**src/rtl/axi_dma_bridge_wide_if.sv**
```systemverilog
// AXI4 write-channel bundle (AW/W/B) between a write master and the DMA bridge.
// The master modport belongs to the upstream side; the slave modport belongs to the bridge.
interface axi_dma_bridge_wide_if #(
   parameter int DATA_WIDTH = 64,
   parameter int ADDR_WIDTH = 32,
   parameter int ID_WIDTH   = 4
);
   logic [ID_WIDTH-1:0]     awid;
   logic [ADDR_WIDTH-1:0]   awaddr;
   logic [7:0]              awlen;
   logic [2:0]              awsize;
   logic [1:0]              awburst;
   logic                    awvalid;
   logic                    awready;
   logic [DATA_WIDTH-1:0]   wdata;
   logic [DATA_WIDTH/8-1:0] wstrb;
   logic                    wlast;
   logic                    wvalid;
   logic                    wready;
   logic [ID_WIDTH-1:0]     bid;
   logic [1:0]              bresp;
   logic                    bvalid;
   logic                    bready;

   modport master (
      output awid, awaddr, awlen, awsize, awburst, awvalid,
      input  awready,
      output wdata, wstrb, wlast, wvalid,
      input  wready,
      input  bid, bresp, bvalid,
      output bready
   );

   modport slave (
      input  awid, awaddr, awlen, awsize, awburst, awvalid,
      output awready,
      input  wdata, wstrb, wlast, wvalid,
      output wready,
      output bid, bresp, bvalid,
      input  bready
   );
endinterface

```
**src/rtl/axi_dma_bridge_wide.sv**
```systemverilog
// Accepts AXI write bursts and splits each wide W beat into 32-bit byte-masked
// words pushed into a DMA FIFO, one lane per cycle, with FIFO-full back-pressure.
//
// state | meaning
// IDLE  | waiting for an AW handshake
// DATA  | waiting for the next W beat
// SPLIT | draining the held beat into the FIFO, one 32-bit lane per cycle
// RESP  | presenting the B response
module axi_dma_bridge_wide #(
   parameter int DATA_WIDTH = 64,
   parameter int ADDR_WIDTH = 32,
   parameter int ID_WIDTH   = 4
) (
   input  logic                 clk,
   input  logic                 rst_n,
   axi_dma_bridge_wide_if.slave s_axi,
   output logic [31:0]          dma_fifo_wdata,
   output logic                 dma_fifo_wen,
   input  logic                 dma_fifo_full,
   output logic [31:0]          words_written,
   output logic [15:0]          bursts_done
);
   localparam int LANES  = DATA_WIDTH / 32;
   localparam int LANE_W = (LANES > 1) ? $clog2(LANES) : 1;
   localparam logic [LANE_W-1:0] LAST_LANE = LANE_W'(LANES - 1);

   typedef enum logic [1:0] {IDLE, DATA, SPLIT, RESP} state_t;

   state_t                  state;
   logic [ID_WIDTH-1:0]     awid_q;
   logic [7:0]              len_q;
   logic [7:0]              beat_cnt;
   logic [LANE_W-1:0]       lane;
   logic                    err;
   logic                    last_beat;
   logic [DATA_WIDTH-1:0]   hold_data;
   logic [DATA_WIDTH/8-1:0] hold_strb;

   logic [3:0]  lane_strb;
   logic [31:0] lane_data;
   logic [31:0] lane_word;
   logic        lane_adv;
   logic        beat_is_last;
   logic        bad_aw;
   int          lane_i;

   // Only the decoded ID/length/size/burst matter; the address is never used.
   logic [ADDR_WIDTH-1:0] unused_awaddr;
   assign unused_awaddr = s_axi.awaddr;

   assign s_axi.awready = (state == IDLE);
   assign s_axi.wready  = (state == DATA);
   assign s_axi.bvalid  = (state == RESP);
   assign s_axi.bid     = awid_q;
   assign s_axi.bresp   = (state == RESP && err) ? 2'b10 : 2'b00;

   assign beat_is_last = (beat_cnt == len_q);
   assign bad_aw = s_axi.awburst[1] || ((32'd1 << s_axi.awsize) > 32'(DATA_WIDTH / 8));

   always_comb begin
      lane_i    = int'(lane);
      lane_strb = hold_strb[lane_i*4 +: 4];
      lane_data = hold_data[lane_i*32 +: 32];
      lane_word = '0;
      for (int b = 0; b < 4; b++) begin
         lane_word[b*8 +: 8] = lane_strb[b] ? lane_data[b*8 +: 8] : 8'h00;
      end
   end

   // An empty lane or an errored burst never waits on the FIFO.
   assign lane_adv       = !dma_fifo_full || (lane_strb == 4'h0) || err;
   assign dma_fifo_wen   = (state == SPLIT) && !err && !dma_fifo_full && (lane_strb != 4'h0);
   assign dma_fifo_wdata = (state == SPLIT) ? lane_word : 32'h0;

   always_ff @(posedge clk or negedge rst_n) begin
      if (!rst_n) begin
         state         <= IDLE;
         awid_q        <= '0;
         len_q         <= '0;
         beat_cnt      <= '0;
         lane          <= '0;
         err           <= 1'b0;
         last_beat     <= 1'b0;
         hold_data     <= '0;
         hold_strb     <= '0;
         words_written <= '0;
         bursts_done   <= '0;
      end else begin
         if (dma_fifo_wen) words_written <= words_written + 32'd1;
         case (state)
            IDLE: if (s_axi.awvalid) begin
               awid_q   <= s_axi.awid;
               len_q    <= s_axi.awlen;
               beat_cnt <= '0;
               err      <= bad_aw;
               state    <= DATA;
            end
            DATA: if (s_axi.wvalid) begin
               hold_data <= s_axi.wdata;
               hold_strb <= s_axi.wstrb;
               lane      <= '0;
               last_beat <= s_axi.wlast || beat_is_last;
               beat_cnt  <= beat_cnt + 8'd1;
               if (s_axi.wlast != beat_is_last) err <= 1'b1;
               state     <= SPLIT;
            end
            SPLIT: if (lane_adv) begin
               if (lane == LAST_LANE) begin
                  lane  <= '0;
                  state <= last_beat ? RESP : DATA;
               end else begin
                  lane <= lane + LANE_W'(1);
               end
            end
            RESP: if (s_axi.bready) begin
               err         <= 1'b0;
               bursts_done <= bursts_done + 16'd1;
               state       <= IDLE;
            end
            default: state <= IDLE;
         endcase
      end
   end
endmodule

```
**src/flat_wrapper.sv**
```systemverilog
// flat-port wrapper written by rule: the top's interface ports become plain ports
module axi_dma_bridge_wide_flat 
#(
   parameter int DATA_WIDTH = 64,
   parameter int ADDR_WIDTH = 32,
   parameter int ID_WIDTH   = 4
)
  (clk, rst_n, dma_fifo_wdata, dma_fifo_wen, dma_fifo_full, words_written, bursts_done, s_axi_awid, s_axi_awaddr, s_axi_awlen, s_axi_awsize, s_axi_awburst, s_axi_awvalid, s_axi_awready, s_axi_wdata, s_axi_wstrb, s_axi_wlast, s_axi_wvalid, s_axi_wready, s_axi_bid, s_axi_bresp, s_axi_bvalid, s_axi_bready);
  axi_dma_bridge_wide_if #(.DATA_WIDTH(DATA_WIDTH), .ADDR_WIDTH(ADDR_WIDTH), .ID_WIDTH(ID_WIDTH)) s_axi_i ();
  input  logic clk;
  input  logic rst_n;
  output logic [31:0] dma_fifo_wdata;
  output logic dma_fifo_wen;
  input  logic dma_fifo_full;
  output logic [31:0] words_written;
  output logic [15:0] bursts_done;
  input wire logic [$bits(s_axi_i.awid)-1:0] s_axi_awid;
  input wire logic [$bits(s_axi_i.awaddr)-1:0] s_axi_awaddr;
  input wire logic [$bits(s_axi_i.awlen)-1:0] s_axi_awlen;
  input wire logic [$bits(s_axi_i.awsize)-1:0] s_axi_awsize;
  input wire logic [$bits(s_axi_i.awburst)-1:0] s_axi_awburst;
  input wire logic [$bits(s_axi_i.awvalid)-1:0] s_axi_awvalid;
  output wire logic [$bits(s_axi_i.awready)-1:0] s_axi_awready;
  input wire logic [$bits(s_axi_i.wdata)-1:0] s_axi_wdata;
  input wire logic [$bits(s_axi_i.wstrb)-1:0] s_axi_wstrb;
  input wire logic [$bits(s_axi_i.wlast)-1:0] s_axi_wlast;
  input wire logic [$bits(s_axi_i.wvalid)-1:0] s_axi_wvalid;
  output wire logic [$bits(s_axi_i.wready)-1:0] s_axi_wready;
  output wire logic [$bits(s_axi_i.bid)-1:0] s_axi_bid;
  output wire logic [$bits(s_axi_i.bresp)-1:0] s_axi_bresp;
  output wire logic [$bits(s_axi_i.bvalid)-1:0] s_axi_bvalid;
  input wire logic [$bits(s_axi_i.bready)-1:0] s_axi_bready;
  assign s_axi_i.awid = s_axi_awid;
  assign s_axi_i.awaddr = s_axi_awaddr;
  assign s_axi_i.awlen = s_axi_awlen;
  assign s_axi_i.awsize = s_axi_awsize;
  assign s_axi_i.awburst = s_axi_awburst;
  assign s_axi_i.awvalid = s_axi_awvalid;
  assign s_axi_awready = s_axi_i.awready;
  assign s_axi_i.wdata = s_axi_wdata;
  assign s_axi_i.wstrb = s_axi_wstrb;
  assign s_axi_i.wlast = s_axi_wlast;
  assign s_axi_i.wvalid = s_axi_wvalid;
  assign s_axi_wready = s_axi_i.wready;
  assign s_axi_bid = s_axi_i.bid;
  assign s_axi_bresp = s_axi_i.bresp;
  assign s_axi_bvalid = s_axi_i.bvalid;
  assign s_axi_i.bready = s_axi_bready;
  axi_dma_bridge_wide #(.DATA_WIDTH(DATA_WIDTH), .ADDR_WIDTH(ADDR_WIDTH), .ID_WIDTH(ID_WIDTH)) u_core (.clk(clk), .rst_n(rst_n), .s_axi(s_axi_i), .dma_fifo_wdata(dma_fifo_wdata), .dma_fifo_wen(dma_fifo_wen), .dma_fifo_full(dma_fifo_full), .words_written(words_written), .bursts_done(bursts_done));
endmodule
```
**config.mk**
```make
export PLATFORM = ihp-sg13g2
export DESIGN_NAME = axi_dma_bridge_wide_flat
export DESIGN_NICKNAME = d
export VERILOG_FILES = /design/src/rtl/axi_dma_bridge_wide_if.sv /design/src/rtl/axi_dma_bridge_wide.sv /design/src/flat_wrapper.sv
export SDC_FILE = /design/constraint.sdc
export NUM_CORES = 1
export LEC_CHECK = 0
export BUFFER_PORTS_ARGS = -buffer_cell sg13g2_buf_2
export CAP_MARGIN = 40
export CELL_PAD_IN_SITES_DETAIL_PLACEMENT = 0
export CELL_PAD_IN_SITES_GLOBAL_PLACEMENT = 1
export CORE_UTILIZATION = 46
export DETAILED_ROUTE_END_ITERATION = 10
export PLACE_DENSITY_LB_ADDON = 0.1
export SLEW_MARGIN = 15
export SYNTH_ARGS = -nofsm -noshare
export SYNTH_HDL_FRONTEND = slang
export SYNTH_SLANG_ARGS = --single-unit
```
**constraint.sdc**
```tcl
create_clock -name clk -period 3.2 [get_ports clk]
set_input_delay 0.16 -clock clk [delete_from_list [all_inputs] [get_ports clk]]
set_output_delay 0.16 -clock clk [all_outputs]
set_load 0.01 [all_outputs]
```
; ---- Yosys cells after proc, flatten, opt, wreduce, memory -nomap -nowiden
; Index checks and enable logic that the tools add are counted.
[classes]
n_addsub = 4
n_lt_le_gt_ge = 1
eq_ne = 11
n_shift = 3
mux = 25
reduce_logical = 23
[ops]
columns = cell, count
row1 = $shiftx A64 B7 Y32, 1
row2 = $mux W8, 6
row3 = $add A32 B1 Y32 const B, 1
row4 = $gt A32 B4 Y1 const B, 1
row5 = $mux W32, 1
row6 = $shl A1 B3 Y32 const A, 1
row7 = $add A16 B1 Y16 const B, 1
row8 = $pmux W8 S2, 1
row9 = $mux W2, 7
row10 = $reduce_and A5 Y1, 2
row11 = $add A8 B1 Y8 const B, 1
row12 = $eq A8 B8 Y1, 1
row13 = $ne A2 B1 Y1 const B, 4
row14 = $pmux W2 S4, 1
row15 = $shiftx A8 B4 Y4, 1
row16 = $mux W1, 7
row17 = $reduce_and A2 Y1, 3
row18 = $reduce_and A3 Y1, 2
row19 = $eq A2 B2 Y1 const B, 2
row20 = $logic_and A1 B1 Y1, 4
row21 = $logic_not A4 Y1, 1
row22 = $logic_or A1 B1 Y1, 4
row23 = $ne A2 B2 Y1 const B, 2
row24 = $reduce_bool A2 Y1, 2
row25 = other kinds (9), 10
[word_totals]
ff_bits = 145
input_bits = 128
out_inout_bits = 90
word_cells = 78

; ---- Depth between registers and ports, before layout
; Gate-level depths: netlist (run 1).
[logic_depth]
word_depth = 6
mapped_depth = 7
mapped_depth_nobuf = 6

; ---- Worst setup path before layout (run 1)
; Ideal clock, no wire load.
[synth_timing]
kind = reg2reg
from = register u_core.state[1]
to = register u_core.words_written[27]
setup_ps = 123
arrival_ps = 1227
required_time_ps = 3077
setup_slack_ps = 1850
stages_incl_launch_ff = 8
path_buffers = 2
synth_period_minus_slack_ps = 1350
cell_sequence = dfrbpq_1 -> nor2b_2 -> buf_8 -> nand4_1 -> nor4_2 -> buf_8 -> nand4_1 -> xnor2_1
[synth_via]
elab_chain_cells = 4
[synth_rtl]
columns = element, line
row1 = start: declaration, axi_dma_bridge_wide.sv:29  ; state_t state;
row2 = start signal: assignment, axi_dma_bridge_wide.sv:110  ; state <= last_beat ? RESP : DATA;
row3 = $eq A2 B2 Y1, axi_dma_bridge_wide.sv:72  ; assign dma_fifo_wen = (state == SPLIT) && !err && !dma_fifo_full && (lane_strb != 4'h0);
row4 = $logic_and A1 B1 Y1 (3 in a row), axi_dma_bridge_wide.sv:72
row5 = end signal: assignment, axi_dma_bridge_wide.sv:89  ; if (dma_fifo_wen) words_written <= words_written + 32'd1;
row6 = end: declaration, axi_dma_bridge_wide.sv:20  ; output logic [31:0] words_written,
; No other way between the ends.
; A chain may end at the register's enable or synchronous reset.

; ---- Worst setup path after layout (run 1)
[layout_timing]
from = register u_core.lane
to = output dma_fifo_wdata[29]
[layout_via]
elab_chain_cells = 3
word_cells_on_any_way = 4
classes_between = 2 x shift / 2 x mux
[layout_rtl]
columns = element, line
row1 = start: declaration, axi_dma_bridge_wide.sv:33  ; logic [LANE_W-1:0] lane;
row2 = start signal: assignment, axi_dma_bridge_wide.sv:112  ; lane <= lane + LANE_W'(1);
row3 = $shiftx A64 B7 Y32 or $shiftx A8 B4 Y4 (tied branches), "axi_dma_bridge_wide.sv:63, axi_dma_bridge_wide.sv:62"
row4 = $mux W8 (*), axi_dma_bridge_wide.sv:66  ; lane_word[b*8 +: 8] = lane_strb[b] ? lane_data[b*8 +: 8] : 8'h00;
row5 = $mux W32 (*), axi_dma_bridge_wide.sv:73  ; assign dma_fifo_wdata = (state == SPLIT) ? lane_word : 32'h0;
row6 = end: declaration, flat_wrapper.sv:12  ; output logic [31:0] dma_fifo_wdata;
; Mark *: on every way between the ends. The rest lies on a longest branch, timed or not.

==> impl_summary.md, run 1 <==
Placed design
Before CTS, the worst setup slack after placement is 1.37 ns. During placement, the flow inserted port buffers numbering 181. Summed over all nets, the half-perimeter wirelength after detailed placement is between 15,000 and 20,000 µm. Routability-driven placement finished with a final weighted congestion of 0.550.

Routing
After detailed routing, no signal wire sits above Metal4. After detailed routing, the average wire length per cell comes to 27.2 µm. The detailed router placed 5,205 vias in this run.

The routed design has 25,200 µm of wire. Detailed routing placed a total of 336 µm of wire on Metal4. The DRC violation total after the first TritonRoute iteration is 215. The vias per cell is 5.61.

The number of remaining DRC errors is 0. Summed over all nets, wire length on Metal3 after detailed routing comes to 10,900 µm. The first detailed-routing pass took 4 iterations. The antenna violation net count after detailed routing is 0. For this block, wires on Metal2 add up to 14,000 µm.

Pwr
The fraction of power consumed by combinational cells is 0.196. For this design the static power due to leakage is 0.699 µW. The switching power is 1490 µW. The internal cell power is 5580 µW. Power spread over the standard cell area amounts to 420 nW/µm². The proportion of power drawn by the clock network is 0.302.

The switching part of the total power is 0.211. The maximum resistive drop on vdd is 3.36 mV. The share of total power dissipated in sequential elements is 0.501.

Clock tree
The number of buffers between clock root and the deepest sink is 3. The source-to-sink clock delay at the later pin of the worst-skew pair is roughly 0.37 ns. The number of buffers inserted to repair setup after CTS is 0. The TritonCTS buffer count is between 40 and 50. The H-tree generated during clock tree synthesis spans 5 levels. The clock transition at the register clock pins on the worst setup and hold paths after CTS is 0.03 ns.

TritonCTS built the clock tree. CTS saw 145 sinks. The clock tree root driver cell is buf_8.

Setup path
Data on the critical path is required at its endpoint by 3.04 ns. Along the worst path, the maximum fanout reaches 8. In this run the critical register-to-register path is launched from u_core.state[1]$_DFFE_PN0P_. The endpoint identified for the worst register-to-register timing path is u_core.words_written[27]$_DFFE_PN0P_. The classification of the worst setup path is register to output pin. STA classifies the critical path startpoint as a register.

The minimum setup slack among reg-to-reg paths is between 1 and 1.5 ns. The data arrival time of the worst path is 1.69 ns. Measured in cells, the most critical reg-to-reg path has a length of 6. The type of destination of the critical path is an output pin.

Timing
The timing-limited maximum frequency is 539 MHz. The worst-case headroom to the max-slew limit is 0.847. The total negative slack is 0 ns. The number of max-fanout violations in the final report is 1.

Setup repair after global routing left no endpoint under its margin. The share of the cycle needed by the critical path after routing is 0.579. The number of pins with negative max-slew slack in the final report is 0. The worst setup skew after layout is 0.00534 ns. Setup violations remaining at the end of the flow were counted as 0. The post-route worst setup slack is between 1 and 1.5 ns. The total count of hold-check failures in the final report is 0. The clock period minus final worst setup slack is 1.85 ns. At the pin with the least slew margin, the transition time is 0.384 ns.

Floorplanning
The placement row count is 42. ~220 I/O pins were placed. The initial utilization of the core area, before any placement, comes to 0.472.

The floorplan step set the die width to a little under 200 µm. The die covers 39,000 µm². The placeable core region is 25,700 µm². Measured along the y axis, the die boundary spans 197 µm. The tap cell instance count is 0.

Final layout
The relative area change from synthesis to final layout is 39.0%. The layout has approximately 1,200 filler cells. The top cell types in the final layout, fill and taps aside, are buf_2 (181), dfrbpq_1 (145), mux2_1 (88). The final layout contains roughly 1,000 nets. The fraction of final layout cells with drive strength greater than 1 is 0.255. The repair_antennas step left the layout with diodes totalling 0.

The leading cell type in the layout, fill and taps excluded is buf_2.

Yosys
Of the synthesized area, sequential elements account for 0.586. In the post-synthesis netlist, the biggest area contributors are dfrbpq_1 (59%), mux2_1 (13%), xnor2_1 (6.2%). The share of synthesized area in the top cell type comes to 0.586. Counting every instance in the synthesized netlist gives around 580. The number of register bits inferred by synthesis is 145. After synthesis, the netlist uses 28 different library cells. The synthesized cell area is ~12,000 µm². Of all cell types, the one taking the most synthesized area is dfrbpq_1.

The post-synthesis area per instance is approximately 21 µm². The number of nets handed over by synthesis was between 700 and 800. For this run, the number of Yosys warnings is 1.

Global route
The pin count of the biggest net entering global routing is 17. The number of global-route vias before repair came to about 5,700. The total global routing track utilization is 0.0874. The first global-routing pass estimated ~40,000 µm of wire. The number of antenna violations at the first check in global routing came to 0. The remaining global-route overflow is 0.

Hold path
The path class of the tightest hold or removal check is primary input to register. The startpoint of the tightest hold check path is dma_fifo_full. The destination of the worst hold path is u_core.words_written[0]$_DFFE_PN0P_. The number of cells traversed by the worst hold path is 3.

Run status
The final reports fail on fanout limit. The run finished, with violations left.

Run
The max-capacitance violation count is 0.
[cell usage after synthesis]
master / instances
nand4_1: 20
mux2_1: 88
a21oi_1: 36
nand2b_1: 5
xnor2_1: 52
nor4_1: 3
a221oi_1: 1
a22oi_1: 2
and3_1: 4
o21ai_1: 12
nor2b_1: 1
nand2_1: 24
nor3_1: 1
tielo: 1
and4_1: 6
xor2_1: 10
buf_8: 3
and2_1: 48
or2_1: 1
inv_1: 9
nand3b_1: 2
dfrbpq_1: 145
nand3_1: 18
nor4_2: 3
nor3_2: 2
nor2b_2: 1
buf_1: 27
nor2_1: 50
[repair_timing]
action                                 in CTS  in global routing
hold buffers                               85                  0
endpoints found under the hold margin      85                  0
setup endpoints to repair                   0                  0
resized for setup                           0                  0
[through the flow]
stage,power (µW),cells,hold slack [ns],cell area (µm²),util
floorplan,4460,575,0.257,12100,-
global placement,4870,778,0.270,13900,0.540
detailed placement,4910,778,0.274,13900,0.540
CTS,7130,927,0.00657,16900,0.656
global route,7390,927,0.00851,16900,0.656
finish,7080,927,0.0282,16900,0.656
[kinds of logic after synthesis]
kind of cell / count (synthesis) / synth area share
muxes: 88 / 0.132
AOI/OAI and AO/OA: 51 / 0.0389
DFF: 145 / 0.586
other: 1 / 0.000598
xor gates and xnor gates: 62 / 0.0742
buffers and inverters: 39 / 0.0260
and+or+nand+nor: 189 / 0.143
[worst max-delay path by stage]
stage,endpoint,slack (ns),start
6_report,dma_fifo_wdata[29],1.35,u_core.lane$_DFFE_PN0P_
4_1_cts,dma_fifo_wdata[29],1.31,u_core.lane$_DFFE_PN0P_
3_3_place_gp,u_core.words_written[21]$_DFFE_PN0P_,1.44,u_core.state[1]$_DFFE_PN0P_
5_1_grt,dma_fifo_wdata[22],1.16,u_core.lane$_DFFE_PN0P_
3_5_place_dp,u_core.words_written[27]$_DFFE_PN0P_,1.37,u_core.state[1]$_DFFE_PN0P_
2_1_floorplan,u_core.words_written[27]$_DFFE_PN0P_,1.85,u_core.state[1]$_DFFE_PN0P_
[critical path: stages (launching register included)]
cell      delay [ns]
dfrbpq_1        0.26
buf_1           0.19
buf_1           0.18
buf_1           0.15
buf_1           0.18
and2_1          0.12
a21oi_1         0.04
nor2_1          0.09
buf_2           0.12
[power by group through the flow]
| stage | combinational (µW) | sequential, µW | clock, µW |
|---|---|---|---|
| after global routing | 1530 | 3600 | 2260 |
| after floorplan | 963 | 3500 | 0 |
| after global placement | 1320 | 3560 | 0 |
| after detailed placement | 1340 | 3570 | 0 |
| after CTS | 1410 | 3560 | 2170 |
| final | 1390 | 3550 | 2140 |
[area by class of cell]
type / count / area, µm² / share of cell area
Multi-Input combinational cell: 390 / 4700 / 0.279
Inverter: 9 / 49.0 / 0.00291
Clock buffer: 49 / 1500 / 0.0892
Clock inverter: 15 / 81.6 / 0.00484
Tie cell: 1 / 7.26 / 0.000431
Sequential cell: 145 / 7100 / 0.421
Timing Repair Buffer: 318 / 3410 / 0.202
[sequential cells by signal, indices dropped and copies added, names as in the netlist, 2 cells and up]
| signal | flops |
|---|---|
| u_core.bursts_done | 16 |
| u_core.hold_data | 64 |
| u_core.len_q | 8 |
| u_core.state | 2 |
| u_core.words_written | 32 |
| u_core.hold_strb | 8 |
| u_core.beat_cnt | 8 |
| u_core.s_axi.bid | 4 |
[routing by layer]
| layer | GRT usage | vias up |
|---|---|---|
| Metal4 | 0 | 0 |
| Metal5 | 0 | - |
| Metal1 | - | 2783 |
| Metal2 | 0.225 | 2376 |
| Metal3 | 0.134 | 46 |
(Power assumes the default switching activity.)
==> run 2, diff against run 1 <==
--- a/config.mk
+++ b/config.mk
@@ -9,7 +9,7 @@
 export CAP_MARGIN = 40
 export CELL_PAD_IN_SITES_DETAIL_PLACEMENT = 0
 export CELL_PAD_IN_SITES_GLOBAL_PLACEMENT = 1
-export CORE_UTILIZATION = 46
+export CORE_UTILIZATION = 42
 export DETAILED_ROUTE_END_ITERATION = 10
 export PLACE_DENSITY_LB_ADDON = 0.1
 export SLEW_MARGIN = 15
==> constraint.sdc (replaced) <==
create_clock -name clk -period 1.8 [get_ports clk]
set_input_delay 0.09 -clock clk [delete_from_list [all_inputs] [get_ports clk]]
set_output_delay 0.09 -clock clk [all_outputs]
set_load 0.01 [all_outputs]
==> impl_summary.md, run 2 (synthesis results as in run 1) <==
Clock tree
The clock transition at the register clock pins on the worst setup and hold paths after CTS is 0.03 ns (about the same). The number of levels in the clock H-tree was 5 (unchanged). The TritonCTS buffer count is 49 (unchanged). The cell sitting at the root of the clock tree is a buf_8. The number of buffers between clock root and the deepest sink is 3 (unchanged). TritonCTS built the clock tree. The number of buffers inserted to repair setup after CTS is 0 (unchanged). The clock sink total is 145 (unchanged).

The source-to-sink clock delay at the later pin of the worst-skew pair is 0.37 ns (about the same).

Timing
The worst setup skew after layout came to 0.00318 ns (-0.00215 ns). The number of max-fanout violations in the final report is 1 (unchanged). The number of pins with negative max-slew slack in the final report is 0 (unchanged).

The clock period minus final worst setup slack is 1.64 ns. The worst-case headroom to the max-slew limit came to 0.843 (-0.00424). The number of failing setup endpoints in the final timing report came to 0 (unchanged). Setup repair after global routing left no endpoint under its margin. Dividing the final minimum period by the clock period gives 0.913. The total negative slack was 0 ns (unchanged). The slew at the pin closest to its max-slew limit is 0.395 ns (+0.0106 ns). The total count of hold-check failures in the final report is 0 (unchanged). Static timing analysis puts the maximum clock frequency at 608 MHz. The final hold slack is 0.0612 ns (+0.0330 ns).

Floorplanning
The x dimension of the die was 205 µm (+3.8%). The die height is 205 µm (+3.8%). The placement row count is 44 (+4.8%).

The initial standard-cell utilization of the core is 0.430 (-0.0419). The placeable core region was 28,200 µm² (+9.7%). The die area came to 42,000 µm² (+7.8%). The tap cell instance count came to 0 (unchanged). The number of top-level pins is 218 (unchanged).

Setup path
The number of buffer and inverter instances along the worst setup path came to 2 (-3). In this design, the largest share of critical-path delay is due to simple AND/OR/NAND/NOR gates. The data required time at the worst endpoint came to 1.71 ns (-1.33 ns). The worst setup path is captured at an output pin. The number of cells on the worst reg-to-reg path is 6 (unchanged). Walking the worst path, the cells encountered are nor2b_2 -> buf_1 -> nand2_1 -> nor2_1 -> buf_2. The classification of the worst setup path is register to output pin.

The delay of the slowest cell on the worst path is 0.33 ns (+0.07 ns). The minimum setup slack among reg-to-reg paths is 0.19 ns (-1.19 ns). The total stage count of the critical path came to 5 (-3). The peak fanout along the critical path is 8 (unchanged). The critical path starts at u_core.state[1]$_DFFE_PN0P_.

The reg-to-reg startpoint is u_core.state[1]$_DFFE_PN0P_. The most critical setup path has its endpoint at dma_fifo_wdata[28]. The data arrival time of the worst path was 1.55 ns (-0.14 ns). The worst reg2reg path endpoint is u_core.words_written[24]$_DFFE_PN0P_. The kind of start point of the critical path is a register.

The critical-path cell with the highest stage delay is nand2_1.

Pwr
The fraction of power consumed by combinational cells is 0.201 (+0.005). The switching part of the total power came to 0.212 (+0.000692). The share of total power in sequential cells is 0.499 (-0.002).

The maximum resistive drop on vdd is 14.4 mV (+330%). The total leakage power came to 0.844 µW (+21%). The ratio of total power to cell area is 744 nW/µm² (+77%). The internal cell power is 9970 µW (+78%).

The switching power was 2680 µW (+79%). The proportion of power drawn by the clock network is 0.300 (-0.002).

Global route
The number of global-route vias before repair is 5,824 (+1.8%). The remaining global-route overflow is 0 (unchanged). The pin count of the biggest net entering global routing is 17 (unchanged). The number of antenna violations at the first check in global routing is 0 (unchanged). The total global routing track utilization is 0.0829 (-0.00451). The wire length of the first global-routing pass is 40,100 µm (+1.9%).

Final layout
Ranked by flip-flop count, first place goes to u_core.hold_data. The number of flip-flops under the largest register name came to 64 (unchanged). The final antenna diode count is 0 (unchanged). The layout filler cell count came to 1,427 (+18%). Leaving out fill and tap cells, the most frequent cell in the layout is buf_2. The final net count was 1,051 (+0.86%). The fraction of final layout cells with drive strength greater than 1 is 0.270 (+0.0157). The library cells used most frequently in the layout, excluding fill and tap cells, are buf_2 (193), dfrbpq_1 (145), mux2_1 (88), dlygate4sd3_1 (88), xnor2_1 (52).

From synthesis to final layout, the design area changed by 40.2%. The largest registers in the layout are u_core.hold_data: 64 flops, u_core.words_written: 32 flops, u_core.bursts_done: 16 flops.

Routing
The detailed-route via count is 5,205 (unchanged). The vias per cell is 5.56 (-0.96%). The antenna violation net count after detailed routing is 0 (unchanged). The total detailed-routing wirelength is 25,800 µm (+2.0%). The average routed wire per standard cell came to 27.5 µm (+1.0%). The number of iterations in the first detailed-routing pass was 4 (unchanged).

The number of remaining DRC errors is 0 (unchanged). The DRC violation total after the first TritonRoute iteration is 233 (+8.4%).

Run status
The flow ran to the end, but the final reports show violations. The checks that failed: fanout limit.

Placed design
The weighted congestion reported at the end of routability-driven placement is 0.551 (about the same). The number of buffers inserted by port buffering is 181 (unchanged). The HPWL after detailed placement is 19,300 µm (+2.3%).

Hold path
The tightest min-delay check is of the primary input to register type.

Run
The max-capacitance violation count is 0 (unchanged).
-- run 2: worst min-delay path: cells and delay by family --
kind | cells | cell delay (ns)
and+or+nand+nor | 1 | 0.04
buffers and inverters | 1 | 0.05
AOI/OAI and AO/OA | 3 | 0.18
-- run 2: what timing repair did --
| item | 4_1_cts | 5_1_grt |
|---|---|---|
| endpoints found under the setup margin | 7 | 20 |
| gates resized for setup | 2 | 5 |
| hold buffers | 88 | 0 |
| hold endpoints to repair | 91 | 0 |
| gates cloned | 0 | 0 |
-- run 2: final cells by class --
| type | instances | area [µm²] | share of cell area |
|---|---|---|---|
| repair buffers | 327 | 3540 | 0.208 |
| clock buffers | 49 | 1500 | 0.0885 |
| multi-input cells | 390 | 4720 | 0.277 |
| clock inverters | 15 | 81.6 | 0.00480 |
| tie cells | 1 | 7.26 | 0.000427 |
| flip-flops and latches | 145 | 7100 | 0.418 |
| inverters | 9 | 50.8 | 0.00299 |
-- run 2: metrics by stage --
stage / cell area, µm² / instances / utilization / power (µW) / setup WS, ns
final: 17000 / 936 / 0.603 / 12600 / 0.156
after global routing: 17000 / 936 / 0.603 / 13200 / 0.0170
after floorplan: 12100 / 575 / - / 7930 / 0.450
after detailed placement: 14000 / 784 / 0.495 / 8770 / 0.184
after CTS: 17000 / 936 / 0.602 / 12700 / 0.0557
after global placement: 14000 / 784 / 0.495 / 8710 / 0.250
-- run 2: power by group through the flow --
stage	clock network [µW]	logic, µW	registers, µW
floorplan	0	1710	6220
global placement	0	2380	6330
detailed placement	0	2420	6360
CTS	3840	2550	6330
global route	4000	2790	6410
finish	3790	2540	6310
-- run 2: metal layers --
metal | GRT usage | vias to the layer above | routed length [µm]
Metal5 | 0 | - | 0
Metal4 | 0 | 0 | 204
Metal3 | 0.132 | 32 | 11400
Metal2 | 0.208 | 2368 | 14200
Metal1 | - | 2805 | -
-- run 2: worst min-delay path by stage --
stage	startpoint	end	slack, ns	depth (start not counted)
finish	s_axi_awburst[1]	u_core.err$_DFFE_PN0P_	0.06	5
global route	s_axi_awburst[1]	u_core.err$_DFFE_PN0P_	0.06	5
CTS	s_axi_awburst[1]	u_core.err$_DFFE_PN0P_	0.05	5
detailed placement	u_core.bursts_done[15]$_DFFE_PN0P_	u_core.bursts_done[15]$_DFFE_PN0P_	0.27	1
global placement	u_core.words_written[31]$_DFFE_PN0P_	u_core.words_written[31]$_DFFE_PN0P_	0.27	1
floorplan	rst_n	u_core.beat_cnt[0]$_DFFE_PN0P_	0.19	0
==> run 3, diff against run 2 <==
--- a/config.mk
+++ b/config.mk
@@ -12,6 +12,7 @@
 export CORE_UTILIZATION = 42
 export DETAILED_ROUTE_END_ITERATION = 10
 export PLACE_DENSITY_LB_ADDON = 0.1
+export REMOVE_ABC_BUFFERS = 1
 export SLEW_MARGIN = 15
 export SYNTH_ARGS = -nofsm -noshare
 export SYNTH_HDL_FRONTEND = slang
==> impl_summary.md, run 3 (synthesis results as in run 1) <==
Run status
The flow ran to the end, but the final reports show violations. The final reports fail on fanout limit.

Pwr
The switching part of the total power was 0.211 (-0.000830). The total power of the final layout is 12,600 µW (-0.27%). The proportion of power drawn by the clock network is 0.300 (about the same).

The total leakage power is 0.850 µW (+0.74%). The share of total power in sequential cells was 0.501 (+0.002). The maximum resistive drop on vdd was 8.50 mV (-41%). The switching power came to 2660 µW (-0.66%). The fraction of power consumed by combinational cells is 0.199 (-0.002). The internal cell power is 9950 µW (-0.17%).

The ratio of total power to cell area is 742 nW/µm² (-0.23%).

Setup path
The data arrival time of the worst path is 1.53 ns (-0.02 ns). Walking the worst path, the cells encountered are nor2b_2 -> buf_1 -> nand2_1 -> nor2_1 -> buf_2. The delay of the slowest cell on the worst path came to 0.33 ns (about the same).

The peak fanout along the critical path is 8 (unchanged). The data required time at the worst endpoint is 1.71 ns (about the same). STA classifies the critical path endpoint as an output pin. The critical-path cell with the highest stage delay is nand2_1. The classification of the worst setup path is register to output pin. The worst setup path is launched from a register.

Timing
The post-route worst setup slack is 0.176 ns (+0.0201 ns). The number of failing setup endpoints in the final timing report is 0 (unchanged). Setup repair after global routing left no endpoint under its margin. The timing-limited maximum frequency is 616 MHz (+1.2%). The total negative slack came to 0 ns (unchanged). The worst-case headroom to the max-slew limit is 0.851 (+0.00831). The share of the cycle needed by the critical path after routing came to 0.902 (-0.0112). The slew at the pin closest to its max-slew limit is 0.374 ns (-0.0208 ns). The clock period minus final worst setup slack is 1.62 ns (-0.0201 ns). The number of max-fanout violations in the final report is 1 (unchanged).

The worst setup skew after layout came to 0.00364 ns (+0.000456 ns). The number of pins with negative max-slew slack in the final report is 0 (unchanged). The final hold slack was 0.0541 ns (-0.00710 ns). The total count of hold-check failures in the final report is 0 (unchanged).

Floorplanning
The initial standard-cell utilization of the core came to 0.430 (unchanged). The x dimension of the die was 205 µm (unchanged). The number of top-level pins came to 218 (unchanged). The die height is 205 µm (unchanged). The tap cell instance count is 0 (unchanged). The die area was 42,000 µm² (unchanged). The placement row count is 44 (unchanged). The placeable core region is 28,200 µm² (unchanged).

Hold path
The tightest min-delay check is of the primary input to register type.

Global route
The total global routing track utilization came to 0.0828 (about the same). The number of antenna violations at the first check in global routing came to 0 (unchanged). The number of global-route vias before repair is 5,859 (+0.60%).

The pin count of the biggest net entering global routing is 17 (unchanged). The remaining global-route overflow is 0 (unchanged). The wire length of the first global-routing pass came to 40,100 µm (-0.16%).

Clock tree
The clock transition at the register clock pins on the worst setup and hold paths after CTS is 0.03 ns (about the same). The TritonCTS buffer count was 49 (unchanged). The source-to-sink clock delay at the later pin of the worst-skew pair is 0.36 ns (about the same).

The clock sink total is 145 (unchanged). In this run the clock root is driven by a buf_8. TritonCTS built the clock tree. The number of levels in the clock H-tree is 5 (unchanged). The number of buffers between clock root and the deepest sink is 3 (unchanged). The number of buffers inserted to repair setup after CTS is 0 (unchanged).

Placed design
The post-placement worst setup slack is 0.275 ns (+0.0908 ns). The HPWL after detailed placement is 19,300 µm (-0.36%). The number of buffers inserted by port buffering is 181 (unchanged).

The weighted congestion reported at the end of routability-driven placement is 0.577 (+4.8%).

Routing
The average routed wire per standard cell is 27.6 µm (+0.22%). The vias per cell is 5.56 (about the same). The number of remaining DRC errors is 0 (unchanged).

The antenna violation net count after detailed routing is 0 (unchanged). The total detailed-routing wirelength is 25,800 µm (+0.32%). The number of iterations in the first detailed-routing pass was 4 (unchanged). The detailed-route via count is 5,206 (+0.019%). The DRC violation total after the first TritonRoute iteration is 191 (-18%).

Final layout
The leading cell type in the layout, fill and taps excluded is buf_2. The fraction of final layout cells with drive strength greater than 1 is 0.261 (-0.00883). The final net count is 1,052 (+0.095%). The share of the core filled with cells in the final layout is 0.603 (about the same). In the layout the commonest cells are buf_2 (187), dfrbpq_1 (145), dlygate4sd3_1 (89). The number of flip-flops under the largest register name is 64 (unchanged). The largest registers in the layout are u_core.hold_data: 64 flops, u_core.words_written: 32 flops, u_core.bursts_done: 16 flops. The top register by number of flip-flops is u_core.hold_data. The final antenna diode count came to 0 (unchanged). The relative area change from synthesis to final layout is 40.1% (about the same).

Run
The max-capacitance violation count is 0 (unchanged).
[run 3: cell types whose count changed in the layout (fill, tap and decap cells not counted), sizes merged]
cell / change
dlygate4sd3: +1
[run 3: what timing repair did]
item | CTS | global route
gates resized for setup | 0 | 4
endpoints found under the hold margin | 92 | 0
hold buffers | 89 | 0
setup endpoints to repair | 0 | 14
[run 3: layer usage]
metal | GRT usage | vias to the layer above | wire, µm
Metal1 | - | 2802 | -
Metal2 | 0.206 | 2365 | 14100
Metal3 | 0.133 | 39 | 11500
Metal4 | 0 | 0 | 206
Metal5 | 0 | - | 0
[run 3: worst max-delay path: cells and delay by family, from the launching register on]
family                 cells  cell delay (ns)
DFF                        1             0.25
buffers and inverters      2             0.30
and+or+nand+nor            3             0.62
[run 3: worst paths after layout]
kind / start / to / slack, ns / cells past startpoint
min in group asynchronous: rst_n / u_core.hold_data[43]$_DFFE_PN0P_ / 0.36 / 2
setup / recovery: u_core.state[1]$_DFFE_PN0P_ / dma_fifo_wdata[9] / 0.18 / 5
hold reg to reg: u_core.bursts_done[15]$_DFFE_PN0P_ / u_core.bursts_done[15]$_DFFE_PN0P_ / 0.28 / 1
setup reg to reg: u_core.state[1]$_DFFE_PN0P_ / u_core.words_written[28]$_DFFE_PN0P_ / 0.27 / 6
max in group asynchronous: rst_n / u_core.beat_cnt[7]$_DFFE_PN0P_ / 0.83 / 5
hold / removal: s_axi_awburst[1] / u_core.err$_DFFE_PN0P_ / 0.05 / 5
[run 3: area by class of cell]
cell class / count / area (µm²)
multi-input cells: 390 / 4720
clock inverters: 15 / 81.6
tie cells: 1 / 7.26
fillers: 1393 / 11200
flip-flops and latches: 145 / 7100
inverters: 9 / 49.0
repair buffers: 328 / 3530
clock buffers: 49 / 1500
[run 3: power groups by stage]
| stage | Sequential [µW] | Combinational [µW] | Clock, µW |
|---|---|---|---|
| floorplan | 6290 | 1760 | 0 |
| global placement | 6330 | 2360 | 0 |
| detailed placement | 6360 | 2390 | 0 |
| CTS | 6330 | 2520 | 3840 |
| global route | 6420 | 2760 | 3990 |
| finish | 6320 | 2510 | 3790 |
[run 3: metrics by stage]
step	instance area (µm²)	instances
after CTS	17000	937
after detailed placement	13900	784
after global routing	17000	937
after floorplan	11900	545
after global placement	13900	784
final	17000	937
